[src/rtl/audio_score_feeder_pkg.sv]
// audio_score_feeder_pkg: shared encodings and widths for the score feeder (rev 1.0)
`default_nettype none

package audio_score_feeder_pkg;

  localparam int NUM_CLASS_DEF = 7;
  localparam int SCORE_W       = 16;
  localparam int CNT_W         = 3;

  // Class index 7 is never a valid score slot; the post-processor uses it as "none".
  localparam logic [CNT_W-1:0] INVALID_IDX = 3'b111;

  typedef logic [2:0] state_t;

  localparam state_t S_IDLE  = 3'd0;
  localparam state_t S_FILL  = 3'd1;
  localparam state_t S_INIT  = 3'd2;
  localparam state_t S_BURST = 3'd3;
  localparam state_t S_DONE  = 3'd4;

endpackage

`default_nettype wire

[src/rtl/audio_score_buf.sv]
// audio_score_buf: NUM_CLASS x SCORE_W register file, one write port, one registered read port (rev 1.0)
`default_nettype none

module audio_score_buf
  import audio_score_feeder_pkg::*;
#(
  parameter int NUM_CLASS = NUM_CLASS_DEF
) (
  input  logic               clk,
  input  logic               reset,
  input  logic               we_i,
  input  logic [CNT_W-1:0]   waddr_i,
  input  logic [SCORE_W-1:0] wdata_i,
  input  logic               re_i,
  input  logic [CNT_W-1:0]   raddr_i,
  output logic [SCORE_W-1:0] rdata_o
);

  localparam logic [CNT_W-1:0] NC = CNT_W'(NUM_CLASS);

  logic [SCORE_W-1:0] mem_q [NUM_CLASS];
  logic [SCORE_W-1:0] rdata_q;

  always_ff @(posedge clk or posedge reset) begin
    if (reset) begin
      for (int i = 0; i < NUM_CLASS; i++) begin
        mem_q[i] <= '0;
      end
      rdata_q <= '0;
    end else begin
      if (we_i && (waddr_i < NC)) begin
        mem_q[waddr_i] <= wdata_i;
      end
      // Read register only moves on a request, so the last score stays on the bus.
      if (re_i && (raddr_i < NC)) begin
        rdata_q <= mem_q[raddr_i];
      end
    end
  end

  assign rdata_o = rdata_q;

endmodule

`default_nettype wire

[src/rtl/audio_score_feeder.sv]
// audio_score_feeder: fetches NUM_CLASS scores under arbitration stalls, replays them as init + gap-free burst (rev 1.0)
`default_nettype none

module audio_score_feeder
  import audio_score_feeder_pkg::*;
#(
  parameter int NUM_CLASS = NUM_CLASS_DEF,
  parameter int ADDR_W    = 10,
  parameter int BASE_ADDR = 0
) (
  input  logic               clk,
  input  logic               reset,
  input  logic               i_start,
  input  logic               i_gnt,
  output logic               o_rd_en,
  output logic [ADDR_W-1:0]  o_rd_addr,
  input  logic [SCORE_W-1:0] i_rd_data,
  output logic               o_init,
  output logic               o_we,
  output logic [SCORE_W-1:0] o_dout,
  output logic               o_busy,
  output logic               o_done
);

  localparam logic [CNT_W-1:0] NC   = CNT_W'(NUM_CLASS);
  localparam logic [CNT_W-1:0] LAST = CNT_W'(NUM_CLASS - 1);

  state_t           state_q, state_d;
  logic [CNT_W-1:0] iss_q, iss_d;
  logic [CNT_W-1:0] ret_q, ret_d;
  logic [CNT_W-1:0] idx_q, idx_d;
  logic             rd_en_q;
  logic             init_q, init_d;
  logic             we_q, we_d;
  logic             done_q, done_d;
  logic             busy_q;
  logic             buf_re;
  logic [CNT_W-1:0] buf_raddr;

  assign o_rd_en   = (state_q == S_FILL) && i_gnt && (iss_q < NC);
  assign o_rd_addr = ADDR_W'(BASE_ADDR) + ADDR_W'(iss_q);

  always_comb begin
    state_d   = state_q;
    iss_d     = iss_q;
    ret_d     = ret_q;
    idx_d     = idx_q;
    init_d    = 1'b0;
    we_d      = 1'b0;
    done_d    = 1'b0;
    buf_re    = 1'b0;
    buf_raddr = idx_q;
    case (state_q)
      S_IDLE: begin
        iss_d = '0;
        ret_d = '0;
        idx_d = '0;
        if (i_start) state_d = S_FILL;
      end
      S_FILL: begin
        if (o_rd_en) iss_d = iss_q + 1'b1;
        // Leaving on the last return lets o_init land the cycle after the final write.
        if (rd_en_q) begin
          ret_d = ret_q + 1'b1;
          if (ret_q == LAST) begin
            state_d = S_INIT;
            init_d  = 1'b1;
          end
        end
      end
      S_INIT: begin
        state_d   = S_BURST;
        buf_re    = 1'b1;
        buf_raddr = '0;
        we_d      = 1'b1;
        idx_d     = 3'd1;
      end
      S_BURST: begin
        if (idx_q < NC) begin
          buf_re = 1'b1;
          we_d   = 1'b1;
          idx_d  = idx_q + 1'b1;
        end else begin
          state_d = S_DONE;
          done_d  = 1'b1;
        end
      end
      S_DONE:  state_d = S_IDLE;
      default: state_d = S_IDLE;
    endcase
  end

  always_ff @(posedge clk or posedge reset) begin
    if (reset) begin
      state_q <= S_IDLE;
      iss_q   <= '0;
      ret_q   <= '0;
      idx_q   <= '0;
      rd_en_q <= 1'b0;
      init_q  <= 1'b0;
      we_q    <= 1'b0;
      done_q  <= 1'b0;
      busy_q  <= 1'b0;
    end else begin
      state_q <= state_d;
      iss_q   <= iss_d;
      ret_q   <= ret_d;
      idx_q   <= idx_d;
      rd_en_q <= o_rd_en;
      init_q  <= init_d;
      we_q    <= we_d;
      done_q  <= done_d;
      busy_q  <= (state_d != S_IDLE);
    end
  end

  audio_score_buf #(
    .NUM_CLASS (NUM_CLASS)
  ) u_buf (
    .clk     (clk),
    .reset   (reset),
    .we_i    (rd_en_q),
    .waddr_i (ret_q),
    .wdata_i (i_rd_data),
    .re_i    (buf_re),
    .raddr_i (buf_raddr),
    .rdata_o (o_dout)
  );

  assign o_init = init_q;
  assign o_we   = we_q;
  assign o_busy = busy_q;
  assign o_done = done_q;

endmodule

`default_nettype wire

[config.mk]
export PLATFORM = ihp-sg13g2
export DESIGN_NAME = audio_score_feeder
export DESIGN_NICKNAME = d
export VERILOG_FILES = /design/src/rtl/audio_score_feeder_pkg.sv /design/src/rtl/audio_score_buf.sv /design/src/rtl/audio_score_feeder.sv
export SDC_FILE = /design/constraint.sdc
export NUM_CORES = 1
export LEC_CHECK = 0
export BUFFER_PORTS_ARGS = -buffer_cell sg13g2_buf_2
export CAP_MARGIN = 30
export CORE_MARGIN = 25
export CORE_UTILIZATION = 45
export CTS_CLUSTER_SIZE = 4
export DETAILED_ROUTE_END_ITERATION = 10
export GPL_ROUTABILITY_DRIVEN = 0
export GPL_TIMING_DRIVEN = 0
export PLACE_DENSITY_LB_ADDON = 0.08
export RECOVER_POWER = 25
export SYNTH_ARGS = -nofsm -noshare
export SYNTH_HDL_FRONTEND = slang
export SYNTH_SLANG_ARGS = --single-unit
[constraint.sdc]
create_clock -name clk -period 4.6 [get_ports clk]
set_input_delay 0.92 -clock clk [delete_from_list [all_inputs] [get_ports clk]]
set_output_delay 0.92 -clock clk [all_outputs]
set_load 0.03 [all_outputs]
[ihp-sg13g2_excerpts/config.mk]
# Excerpt of ihp-sg13g2/config.mk
# The design's config.mk overrides what is set with ?=.
export DONT_USE_CELLS += \
sg13g2_lgcp_1 \
sg13g2_sighold \
sg13g2_slgcp_1 \
sg13g2_dfrbp_2
export MIN_ROUTING_LAYER    ?= Metal2
export MAX_ROUTING_LAYER    ?= Metal5
[ihp-sg13g2_excerpts/tech.lef]
# Excerpt of ihp-sg13g2/lef/sg13g2_tech.lef
LAYER Metal1
  TYPE ROUTING ;
  DIRECTION HORIZONTAL ;
  PITCH 0.42 ;
  WIDTH 0.16 ;
END Metal1
LAYER Metal2
  TYPE ROUTING ;
  DIRECTION VERTICAL ;
  PITCH 0.48 ;
  WIDTH 0.20 ;
END Metal2
LAYER Metal3
  TYPE ROUTING ;
  DIRECTION HORIZONTAL ;
  PITCH 0.42 ;
  WIDTH 0.20 ;
END Metal3
LAYER Metal4
  TYPE ROUTING ;
  DIRECTION VERTICAL ;
  PITCH 0.48 ;
  WIDTH 0.20 ;
END Metal4
LAYER Metal5
  TYPE ROUTING ;
  DIRECTION HORIZONTAL ;
  PITCH 0.42 ;
  WIDTH 0.20 ;
END Metal5
# Excerpt of ihp-sg13g2/lef/sg13g2_stdcell.lef
SITE CoreSite
  CLASS CORE ;
  SIZE 0.48 BY 3.78 ;
END CoreSite
[ihp-sg13g2_excerpts/setRC.tcl]
# Excerpt of ihp-sg13g2/setRC.tcl
# kohm/um and pF/um, for estimates until the routed wires are extracted.
set_layer_rc -layer Metal2 -resistance 2.53519E-03 -capacitance 1.69121E-04
set_layer_rc -layer Metal3 -resistance 1.54329E-03 -capacitance 1.82832E-04
set_layer_rc -layer Metal4 -resistance 6.31424E-04 -capacitance 1.66454E-04
set_layer_rc -layer Metal5 -resistance 6.84051E-04 -capacitance 8.57431E-05
set_wire_rc -signal -resistance 2.07259E-03 -capacitance 1.73072E-04
set_wire_rc -clock -resistance 2.48603E-03 -capacitance 1.44812E-04
[ihp-sg13g2_excerpts/cells.lib]
/* Parts of the Liberty data used for synthesis and timing (excerpt, values as in the source). It
   holds, for a selection of cell families, the type with the most total area after synthesis of run
   1. It also covers part of the worst setup path after synthesis of run 1. Some of that path's arcs
   have their delay table, with only the index points near the path's slews and loads. Where several
   tables fit an arc's edges, the slowest sets its delay; tables that set no delay on this path are
   left out. Other cells, attributes and tables are omitted. */
/* ihp-sg13g2/lib/sg13g2_stdcell_typ_1p20V_25C.lib */
library (sg13g2_stdcell_typ_1p20V_25C) {
  delay_model : table_lookup;
  capacitive_load_unit (1,pf);
  leakage_power_unit : "1pW";
  time_unit : "1ns";
  voltage_unit : "1V";
  nom_temperature : 25;
  nom_voltage : 1.2;
  operating_conditions (sg13g2_stdcell_typ_1p20V_25C) {
    process : 1;
    temperature : 25;
    voltage : 1.2;
  }
  lu_table_template (TIMING_DELAY_7x7ds1) {
    variable_1 : input_net_transition;
    variable_2 : total_output_net_capacitance;
  }
  cell (sg13g2_a21oi_1) {
    area : 9.072;
    pin (Y) {
      direction : "output";
      function : "!((A1*A2)+B1)";
      timing () {
        related_pin : "B1";
        timing_sense : negative_unate;
        timing_type : combinational;
        when : "(A1 * !A2)";
        cell_rise (TIMING_DELAY_7x7ds1) {
          index_1 ("0.0966, 0.174");
          index_2 ("0.0234, 0.039");
          values ( \
            "0.213119, 0.303945", \
            "0.246723, 0.338496" \
          );
        }
      }
    }
    pin (A1) {
      direction : "input";
      capacitance : 0.00301392;
      rise_capacitance : 0.00298592;
      fall_capacitance : 0.00304192;
    }
    pin (A2) {
      direction : "input";
      capacitance : 0.00304949;
      rise_capacitance : 0.00309582;
      fall_capacitance : 0.00300316;
    }
    pin (B1) {
      direction : "input";
      capacitance : 0.00287829;
      rise_capacitance : 0.0029488;
      fall_capacitance : 0.00280779;
    }
  }
  cell (sg13g2_a221oi_1) {
    area : 14.5152;
    cell_leakage_power : 157.856;
    pin (Y) {
      direction : "output";
      function : "!((A1*A2)+(B1*B2)+C1)";
    }
    pin (A1) {
      direction : "input";
      capacitance : 0.00296655;
      rise_capacitance : 0.00294125;
      fall_capacitance : 0.00299185;
    }
    pin (A2) {
      direction : "input";
      capacitance : 0.00300247;
      rise_capacitance : 0.00305076;
      fall_capacitance : 0.00295419;
    }
    pin (B1) {
      direction : "input";
      capacitance : 0.00292453;
      rise_capacitance : 0.00291621;
      fall_capacitance : 0.00293285;
    }
    pin (B2) {
      direction : "input";
      capacitance : 0.00302059;
      rise_capacitance : 0.00308525;
      fall_capacitance : 0.00295594;
    }
    pin (C1) {
      direction : "input";
      capacitance : 0.0028559;
      rise_capacitance : 0.00293337;
      fall_capacitance : 0.00277843;
    }
  }
  cell (sg13g2_buf_8) {
    area : 23.5872;
    cell_leakage_power : 692.69;
    pin (X) {
      direction : "output";
      function : "A";
    }
    pin (A) {
      direction : "input";
      capacitance : 0.00856578;
      rise_capacitance : 0.00870885;
      fall_capacitance : 0.00842272;
    }
  }
  cell (sg13g2_dfrbpq_1) {
    area : 48.9888;
    cell_leakage_power : 510.516;
    pin (Q) {
      direction : "output";
      function : "IQ";
    }
    pin (CLK) {
      direction : "input";
      capacitance : 0.00276968;
      rise_capacitance : 0.00296935;
      fall_capacitance : 0.00253673;
    }
    pin (D) {
      direction : "input";
      capacitance : 0.00141962;
      rise_capacitance : 0.00140953;
      fall_capacitance : 0.00142972;
    }
    pin (RESET_B) {
      direction : "input";
      capacitance : 0.00508666;
      rise_capacitance : 0.00509659;
      fall_capacitance : 0.00507838;
    }
    ff (IQ,IQN) {
      clear : "RESET_B'";
      clocked_on : "CLK";
      next_state : "D";
    }
  }
  cell (sg13g2_mux2_1) {
    area : 18.144;
    cell_leakage_power : 246.339;
    pin (X) {
      direction : "output";
      function : "(!S*A0)+(S*A1)";
    }
    pin (A0) {
      direction : "input";
      capacitance : 0.00278055;
      rise_capacitance : 0.00282301;
      fall_capacitance : 0.00273808;
    }
    pin (A1) {
      direction : "input";
      capacitance : 0.00288461;
      rise_capacitance : 0.0029269;
      fall_capacitance : 0.00284232;
    }
    pin (S) {
      direction : "input";
      capacitance : 0.00505031;
      rise_capacitance : 0.00509659;
      fall_capacitance : 0.00500403;
    }
  }
  cell (sg13g2_nand3_1) {
    area : 9.072;
    pin (Y) {
      direction : "output";
      function : "!(A*B*C)";
      timing () {
        related_pin : "B";
        timing_sense : negative_unate;
        timing_type : combinational;
        cell_fall (TIMING_DELAY_7x7ds1) {
          index_1 ("0.0186, 0.0966, 0.174");
          index_2 ("0.001, 0.0234, 0.039");
          values ( \
            "0.0533148, 0.188643, 0.281644", \
            "0.0793009, 0.223065, 0.316535", \
            "0.0964369, 0.254611, 0.349713" \
          );
        }
      }
    }
    pin (A) {
      direction : "input";
      capacitance : 0.00287977;
      rise_capacitance : 0.00291574;
      fall_capacitance : 0.0028438;
    }
    pin (B) {
      direction : "input";
      capacitance : 0.00300949;
      rise_capacitance : 0.00311491;
      fall_capacitance : 0.00290407;
    }
    pin (C) {
      direction : "input";
      capacitance : 0.00297917;
      rise_capacitance : 0.00310025;
      fall_capacitance : 0.00285809;
    }
  }
}
## Cells and area after synthesis of run 1, for the excerpt's cell types

Instances and area:

| cell | number | area (um2) |
|---|---|---|
| dfrbpq_1 | 144 | 7054.4 |
| mux2_1 | 127 | 2304.3 |
| a221oi_1 | 48 | 696.7 |
| buf_8 | 21 | 495.3 |
| a21oi_1 | 6 | 54.4 |
| nand3_1 | 3 | 27.2 |
| types not in the excerpt (26) | 217 | 2262.5 |
| all cells | 566 | 12894.9 |

## Worst setup path after synthesis of run 1, arc by arc

No wires, ideal clock.

- Path kind: input -> output
- Input arrival: 0.9200 ns

Arc by arc:

| cell | arc | edge in and out | slew at the input (ns) | fanout | load capacitance (pF) | arc delay (ns) |
|---|---|---|---|---|---|---|
| nand3_1 | B to Y | rise to fall | 0.0000 | 3 | 0.0092 | 0.0962 |
| a21oi_1 | B1 to Y | fall to rise | 0.1037 | 2 | 0.0314 | 0.2629 |

- Arrival time: 1.2790 ns
- Required time: 3.6800 ns
- Slack: 2.4010 ns

==> results.json, run 1 <==
{
  "crit_fanout": 8,
  "cts_hold_buf": 0,
  "insertion_delay_ns": 0.37,
  "end_kind": "primary output",
  "period_minus_slack_ns": 2.81,
  "die_y_um": 219,
  "rsz0062_at_grt": "no",
  "gr-total-overflow": 0,
  "drive_above_1_share_pct": 18.4,
  "p_sw_share_pct": 23.9,
  "clk_pin_slew_ns": 0.03,
  "first_iter_violations": 241,
  "synth-seq-area-share_pct": 54.7,
  "p_leak_nw": 926,
  "wl_per_cell_um": 38.7,
  "cts_made_buffers": 49,
  "h-tree-depth": 5,
  "drt_wl_total_um": 27900,
  "post_cts_resized": 0,
  "combPwrFrac_pct": 25.5,
  "critPathKind": "flop to primary output",
  "cts_buffer_depth": 3,
  "p_sw_w": 0.00134,
  "yosysWarnings": 1,
  "finalNetCount": 725,
  "yosys-top-cells-area": "dfrbpq_1, mux2_1, a221oi_1, buf_8, mux2_2",
  "cts.sinks": 144,
  "final_util_pct": 53.6,
  "dr.pass1.iters": 4,
  "pwr_density_cell_nw_per_um2": 372,
  "finClkSkew_ns": 0.00697,
  "syn-instance-count": 566,
  "critPathArrivalTime_ns": 1.89,
  "diodes": 0,
  "finalHoldViolCount": 0,
  "postCtsSetupRepairBufs": 0,
  "antenna_found_initial": 0,
  "ant_nets": 0,
  "final_common_cell": "dfrbpq_1",
  "most-common-layout-cells": "dfrbpq_1, mux2_1, buf_1",
  "drc": 0,
  "ir_drop_mv": 4.55,
  "drv_fanout": 1,
  "coreArea_um2": 28000,
  "fmax_mhz": 356,
  "io_buffers": 27,
  "clockPowerShare_pct": 27.0,
  "final.period_utilization_pct": 61.1,
  "critical_path.startpoint_type": "flop",
  "worst_pin_slew_ns": 0.361,
  "grt_usage_pct": 7.79,
  "setup_viol": 0,
  "synth_seq_cells": 144,
  "avgViaCountPerCell": 6.77,
  "relSlewSlack_pct": 85.6,
  "num_tap_cells": 0,
  "netlist_area_um2": 12900,
  "tns_ns": 0,
  "p_int_w": 0.00425,
  "synth_top_area_share_pct": 54.7,
  "cts_tree": "built",
  "grt_max_degree": 17,
  "seq_power_share_pct": 47.5,
  "vias": 4866,
  "postSynthAreaPerCell_um2": 22.8,
  "start_util_pct": 46.0,
  "cp.required_ns": 3.68,
  "num_rows": 44,
  "grt_pass1_wl_um": 41000,
  "status": "finished, violations left",
  "synth_top_area_cell": "dfrbpq_1",
  "place_hpwl_um": 20500,
  "cts_root_buffer": "buf_8",
  "violations": "fanout limit",
  "ios": 51,
  "ys_types": 32,
  "die_area_um2": 48100,
  "synthToLayoutAreaGrowth_pct": 16.5,
  "first_global_vias": 5295,
  "drv_slew": 0,
  "die_x_um": 219,
  "drv_cap": 0,
  "hold_path_class": "flop to flop"
}
[registers in the layout (all words and copies together) (netlist names)]
name,count
idx_q,3
iss_q,3
o_busy,1
o_done,1
o_init,1
o_we,1
rd_en_q,1
ret_q,3
state_q,2
u_buf.mem_q,112
u_buf.rdata_o,16
[path summary, 6_finish.rpt]
check                               endpoint        startpoint  depth (start not counted)  slack (ns)
min in group asynchronous    u_buf.mem_q[70]             reset                          3        0.94
hold reg to reg             u_buf.rdata_o[8]  u_buf.rdata_o[8]                          2        0.30
max in group asynchronous           iss_q[0]             reset                          6        2.87
hold / removal              u_buf.rdata_o[8]  u_buf.rdata_o[8]                          2        0.30
setup / recovery                     o_rd_en            o_done                          6        1.79
setup reg to reg           u_buf.rdata_o[11]            o_done                         10        2.55
[cell families (layout without fill, tap and decap cells)]
family	count (synthesis)	in the layout	share of synthesized area (%)
mux	144	144	20.5
flops	144	144	54.7
other cells	1	7	0.0563
simple gates	94	94	6.54
compound gates	86	86	8.68
buf+inv	97	244	9.51
[routing by layer]
layer | GRT usage [%] | routed length, um | vias to the layer above
Metal3 | 13.0 | 12800 | 136
Metal5 | 0 | 48 | -
Metal1 | - | - | 2437
Metal2 | 18.2 | 13700 | 2288
Metal4 | 0.613 | 1260 | 5
[Yosys cell counts, drive strengths merged]
cell type	n
nor3	24
dfrbpq	144
nand4	6
nor2	9
a22oi	1
mux2	144
nand2b	3
nand3	3
or2	2
a21o	18
inv	28
buf	69
a221oi	48
and2	18
and3	2
nand2	23
a21oi	8
o21ai	11
nor2b	4
tielo	1
[cell type report]
type / count / area, um2
clock buffer: 49 / 1500
multi-input combinational: 324 / 4600
sequential: 144 / 7050
inverter: 28 / 161
buffer: 69 / 927
timing repair buffer: 82 / 640
tie: 7 / 50.8
clock inverter: 16 / 87.1
fill: 1504 / 13000
[stage by stage]
stage                     cells  instance area [um2]  hold WS, ns  total power (W)  setup WS, ns
after detailed placement    654                13600        0.294          0.00411          2.29
after CTS                   719                15200        0.302          0.00563          2.18
after global placement      599                13200        0.292          0.00404        0.0323
final                       719                15000        0.302          0.00559          1.79
after global routing        719                15000        0.323          0.00582          1.62
after floorplan             572                12900        0.298          0.00369          1.02
[power groups by stage]
stage | combinational [W] | clock (W) | sequential (W)
floorplan | 0.000999 | 0 | 0.00269
global placement | 0.00137 | 0 | 0.00267
detailed placement | 0.00145 | 0 | 0.00267
CTS | 0.00146 | 0.00152 | 0.00266
global route | 0.00155 | 0.00158 | 0.00269
finish | 0.00143 | 0.00151 | 0.00266
[worst max-delay path: stages, from the launching register on]
cell and delay (ns):
dfrbpq_1 0.17, dlygate4sd3_1 0.40, buf_1 0.15, nor2_1 0.28, nand3_1 0.21, a21oi_1 0.16, buf_2 0.16
No activity file was read; power rests on OpenSTA's default activity.
==> run 2, diff against run 1 <==
==> constraint.sdc (replaced) <==
create_clock -name clk -period 2.93 [get_ports clk]
set_input_delay 0.586 -clock clk [delete_from_list [all_inputs] [get_ports clk]]
set_output_delay 0.586 -clock clk [all_outputs]
set_load 0.03 [all_outputs]
==> run 2 against run 1 <==
The run still ends with fanout limit unresolved. Worst hold slack improved by 0.0011 ns. Count of clock-buffer cells in the layout unchanged. First-iteration DRC count decreased by 11%. Cell count unchanged. Critical endpoint unchanged.
==> results.json, run 2 (synthesized netlist as in run 1, its figures left out) <==
{
  "dpl_worst_slack_ns": 1.11,
  "path_delay_family": "buffers and inverters",
  "cts_made_buffers": 49,
  "diodes": 0,
  "ios": 51,
  "most-common-layout-cells": "dfrbpq_1, mux2_1, buf_1",
  "status": "finished, violations left",
  "h-tree-depth": 5,
  "cts_tree": "built",
  "largest_reg_flops": 112,
  "power_w": 0.00877,
  "p_leak_nw": 933,
  "dr.pass1.iters": 4,
  "relSlewSlack_pct": 86.2,
  "worstSetupEndpoint": "o_rd_en",
  "combPwrFrac_pct": 25.6,
  "startpoint": "state_q[1]",
  "first_global_vias": 5203,
  "regToRegSetupSlack_ns": 0.92,
  "cp.required_ns": 2.34,
  "die_y_um": 219,
  "seq_power_share_pct": 47.5,
  "finalHoldViolCount": 0,
  "violations": "fanout limit",
  "slowest_delay_ns": 0.38,
  "period_minus_slack_ns": 2.30,
  "io_buffers": 27,
  "critPathArrivalTime_ns": 1.71,
  "clockPowerShare_pct": 26.8,
  "ant_nets": 0,
  "place_hpwl_um": 20600,
  "drt_wl_total_um": 27900,
  "coreArea_um2": 28000,
  "end_kind": "primary output",
  "drv_slew": 0,
  "final.period_utilization_pct": 78.5,
  "multi_input_area_um2": 4600,
  "cp_cell_sequence": "dlygate4sd3_1 > buf_1 > nor2_2 > nand3_1 > a21oi_1 > buf_2",
  "antenna_found_initial": 0,
  "first_iter_violations": 215,
  "rsz0062_at_grt": "no",
  "crit_fanout": 8,
  "p_sw_share_pct": 24.0,
  "cp.depth": 6,
  "die_x_um": 219,
  "cts_hold_buf": 0,
  "worst-path-buf-inv": 3,
  "cts_buffer_depth": 3,
  "insertion_delay_ns": 0.38,
  "crit_path_top_delay_cell": "dlygate4sd3_1",
  "reg2reg_from": "state_q[1]",
  "timing.hold.ws_ns": 0.303,
  "die_area_um2": 48100,
  "drive_above_1_share_pct": 18.9,
  "tns_ns": 0,
  "ff2ff_path_depth": 10,
  "p_int_w": 0.00667,
  "drv_cap": 0,
  "fillCellCount": 1467,
  "setup_viol": 0,
  "avgViaCountPerCell": 6.77,
  "finClkSkew_ns": 0.0135,
  "synthToLayoutAreaGrowth_pct": 16.8,
  "grt_usage_pct": 7.80,
  "post_cts_resized": 0,
  "final_common_cell": "dfrbpq_1",
  "r2r-end": "u_buf.rdata_o[11]",
  "grt_pass1_wl_um": 41000,
  "cts_root_buffer": "buf_8",
  "postCtsSetupRepairBufs": 0,
  "finalNetCount": 725,
  "cts.sinks": 144,
  "vias": 4871,
  "wl_per_cell_um": 38.8,
  "clk_pin_slew_ns": 0.02,
  "num_rows": 44,
  "ir_drop_mv": 7.50,
  "gr-total-overflow": 0,
  "largest_register": "u_buf.mem_q",
  "num_tap_cells": 0,
  "critical_path.startpoint_type": "flop",
  "hold_path_class": "flop to flop",
  "fmax_mhz": 435,
  "grt_max_degree": 17,
  "start_util_pct": 46.0,
  "drv_fanout": 1,
  "setup_slack_ns": 0.629,
  "regArea_um2": 7050,
  "p_sw_w": 0.00210,
  "critPathKind": "flop to primary output",
  "drc": 0,
  "pwr_density_cell_nw_per_um2": 582,
  "worst_pin_slew_ns": 0.346
}
-- run 2: cell count changes in the layout (fill, tap and decap cells not counted) --
cell / before / now
buf_1: 95 / 92
buf_2: 28 / 29
buf_8: 50 / 52
nor2_1: 7 / 6
nor2_2: 2 / 3
-- run 2: cell type report --
class | count | share of cell area (%)
Multi-Input combinational cell | 324 | 30.5
Clock buffer | 49 | 9.99
Inverter | 28 | 1.07
Buffer | 69 | 6.36
Tie cell | 7 | 0.337
Sequential cell | 144 | 46.8
Clock inverter | 16 | 0.578
Timing Repair Buffer | 82 | 4.28
-- run 2: worst min path at each step --
| stage | slack [ns] | endpoint | cells past startpoint | startpoint |
|---|---|---|---|---|
| 2_1_floorplan | 0.30 | u_buf.mem_q[64] | 1 | u_buf.mem_q[64] |
| 3_3_place_gp | 0.29 | u_buf.rdata_o[7] | 2 | u_buf.rdata_o[7] |
| 3_5_place_dp | 0.29 | u_buf.rdata_o[7] | 2 | u_buf.rdata_o[7] |
| 4_1_cts | 0.30 | u_buf.rdata_o[7] | 2 | u_buf.rdata_o[7] |
| 5_1_grt | 0.32 | u_buf.mem_q[58] | 1 | u_buf.mem_q[58] |
| 6_report | 0.30 | u_buf.rdata_o[7] | 2 | u_buf.rdata_o[7] |
-- run 2: stage by stage --
step           instances  utilization [%]  instance area, um2
2_1_floorplan        572                -               12900
3_3_place_gp         599             47.1               13200
3_5_place_dp         654             48.5               13600
4_1_cts              719             54.2               15200
5_1_grt              719             53.7               15100
6_report             719             53.7               15100
-- run 2: metal layers --
| metal | global-route usage, % | wire (um) | vias to the layer above |
|---|---|---|---|
| Metal5 | 0 | 41 | - |
| Metal4 | 0.284 | 997 | 6 |
| Metal3 | 12.9 | 12600 | 111 |
| Metal2 | 18.6 | 14200 | 2325 |
| Metal1 | - | - | 2429 |
-- run 2: power by group through the flow --
stage	Sequential [W]	Combinational, W	Clock, W
6_report	0.00417	0.00225	0.00235
5_1_grt	0.00423	0.00243	0.00247
4_1_cts	0.00417	0.00230	0.00237
3_5_place_dp	0.00419	0.00228	0
3_3_place_gp	0.00417	0.00216	0
2_1_floorplan	0.00422	0.00157	0
-- run 2: worst register-to-register path, stage by stage (launching register included) --
cell and delay, ns:
dfrbpq_1 0.17, dlygate4sd3_1 0.38, buf_1 0.16, nand2b_1 0.09, buf_8 0.09, buf_1 0.22, buf_8 0.14, buf_1 0.24
nor3_1 0.09, a21o_1 0.12, a221oi_1 0.15
==> run 3, diff against run 2 <==
==> constraint.sdc (replaced) <==
create_clock -name clk -period 1.9 [get_ports clk]
set_input_delay 0.38 -clock clk [delete_from_list [all_inputs] [get_ports clk]]
set_output_delay 0.38 -clock clk [all_outputs]
set_load 0.03 [all_outputs]
==> run 3 against run 2 <==
The run still ends with fanout limit unresolved. Combinational power is 56% higher. Total power up 55%. Clock power is 54% higher. Largest cell class unchanged. Critical path depth unchanged. Global-route usage unchanged. First-iteration DRC count is 4.2% lower. Design area grew 0.74%. Critical path type unchanged. Setup slack worse by 0.48 ns.
==> results.json, run 3 (synthesized netlist as in run 1, its figures left out) <==
{
  "status": "finished, violations left",
  "violations": "fanout limit",
  "final.period_utilization_pct": 92.1,
  "drive_above_1_share_pct": 20.2,
  "diodes": 0,
  "gr-total-overflow": 0,
  "die_x_um": 219,
  "period_minus_slack_ns": 1.75,
  "ios": 51,
  "cts_hold_buf": 0,
  "crit_fanout": 8,
  "critPathKind": "flop to primary output",
  "slowest_delay_ns": 0.20,
  "relSlewSlack_pct": 86.3,
  "largest_register": "u_buf.mem_q",
  "most-common-layout-cells": "dfrbpq_1, mux2_1, buf_1",
  "routed-wl-metal3_um": 12700,
  "synthToLayoutAreaGrowth_pct": 17.6,
  "coreArea_um2": 28000,
  "io_buffers": 27,
  "rsz0062_at_grt": "no",
  "crit_path_top_delay_cell": "dfrbpq_1",
  "finClkSkew_ns": 0.0160,
  "critPathArrivalTime_ns": 1.37,
  "place_hpwl_um": 20600,
  "clk_pin_slew_ns": 0.02,
  "num_tap_cells": 0,
  "cts_made_buffers": 49,
  "fmax_mhz": 572,
  "largest_reg_flops": 112,
  "drv_cap": 0,
  "setup_viol": 0,
  "final_cell_area_um2": 15200,
  "die_area_um2": 48100,
  "finalNetCount": 728,
  "num_rows": 44,
  "drt_wl_total_um": 27900,
  "drc": 0,
  "fin_cells": 722,
  "avgViaCountPerCell": 6.71,
  "insertion_delay_ns": 0.38,
  "dr.pass1.iters": 4,
  "timing.hold.ws_ns": 0.225,
  "drv_fanout": 1,
  "grt_max_degree": 17,
  "wl_metal2_um": 14300,
  "vias": 4848,
  "die_y_um": 219,
  "hold_path_class": "input port to flop",
  "first_iter_violations": 206,
  "h-tree-depth": 5,
  "wl_per_cell_um": 38.7,
  "end_kind": "primary output",
  "drv_slew": 0,
  "final_common_cell": "dfrbpq_1",
  "grt_usage_pct": 7.80,
  "first_global_vias": 5203,
  "start_util_pct": 46.0,
  "cp_cell_sequence": "buf_16 > buf_1 > nor2_2 > nand3_1 > a21oi_1 > buf_2",
  "cts.sinks": 144,
  "cts_buffer_depth": 3,
  "place_inst": 654,
  "cts_tree": "built",
  "wl_metal4_um": 897,
  "p_leak_nw": 929,
  "antenna_found_initial": 0,
  "grt_pass1_wl_um": 41000,
  "dpl_cell_area_um2": 13600,
  "critical_path.startpoint_type": "flop",
  "ir_drop_mv": 11.5,
  "ant_nets": 0,
  "cts_root_buffer": "buf_8",
  "pwr_density_cell_nw_per_um2": 895,
  "cp.required_ns": 1.52,
  "worst_pin_slew_ns": 0.343,
  "finalHoldViolCount": 0
}
[run 3: changes by cell type in the layout (fill, tap and decap cells not counted), sizes merged]
cell         previous run  this run
dlygate4sd3             1         0
buf                   199       203
[run 3: power breakdown]
group	total (W)	switching [W]	internal, W
combinational	0.00352	0.00166	0.00186
clock	0.00363	0.00110	0.00252
sequential	0.00643	0.000481	0.00595
total	0.0136	0.00324	0.0103
[run 3: area by class of cell]
type	count	area, um2
sequential	144	7050
timing repair buffer	85	668
clock inverter	16	87.1
buffer	69	1040
inverter	28	161
multi-input combinational	324	4600
clock buffer	49	1500
fill	1460	12900
tie	7	50.8
[run 3: per-stage QoR]
step                setup TNS (ns)  worst slack (ns)  utilization [%]  power [W]
floorplan                        0            0.0579                -    0.00892
CTS                              0            0.0385             54.2     0.0136
finish                           0             0.150             54.1     0.0136
global route                     0            0.0420             54.1     0.0141
global placement            -65.86            -0.502             47.1    0.00976
detailed placement               0             0.160             48.5    0.00997
[run 3: routing by layer]
metal / global-route usage (%) / part of all wire (%) / vias up
Metal5: 0 / 0 / -
Metal4: 0.284 / 3.2 / 0
Metal3: 12.9 / 46 / 91
Metal2: 18.6 / 51 / 2321
Metal1: - / - / 2436
[run 3: path summary, 6_finish.rpt]
path,slack (ns),depth (start not counted),end,start
worst min-delay path,0.23,3,o_busy,i_start
min in group asynchronous,0.43,3,u_buf.mem_q[66],reset
max in group asynchronous,0.65,6,o_busy,reset
worst max-delay path,0.15,6,o_rd_en,o_done
worst min register to register,0.30,2,u_buf.rdata_o[7],u_buf.rdata_o[7]
worst max register to register,0.17,9,u_buf.rdata_o[13],state_q[1]
[run 3: timing repair]
action | CTS | global route
setup buffers | 0 | 3
setup endpoints to repair | 0 | 2
gates resized for setup | 0 | 1
[run 3: critical path: cells and delay by family, from the launching register on]
| family | cells | cell delay, ns |
|---|---|---|
| flops | 1 | 0.20 |
| simple gates | 2 | 0.28 |
| buf+inv | 3 | 0.38 |
| compound gates | 1 | 0.13 |
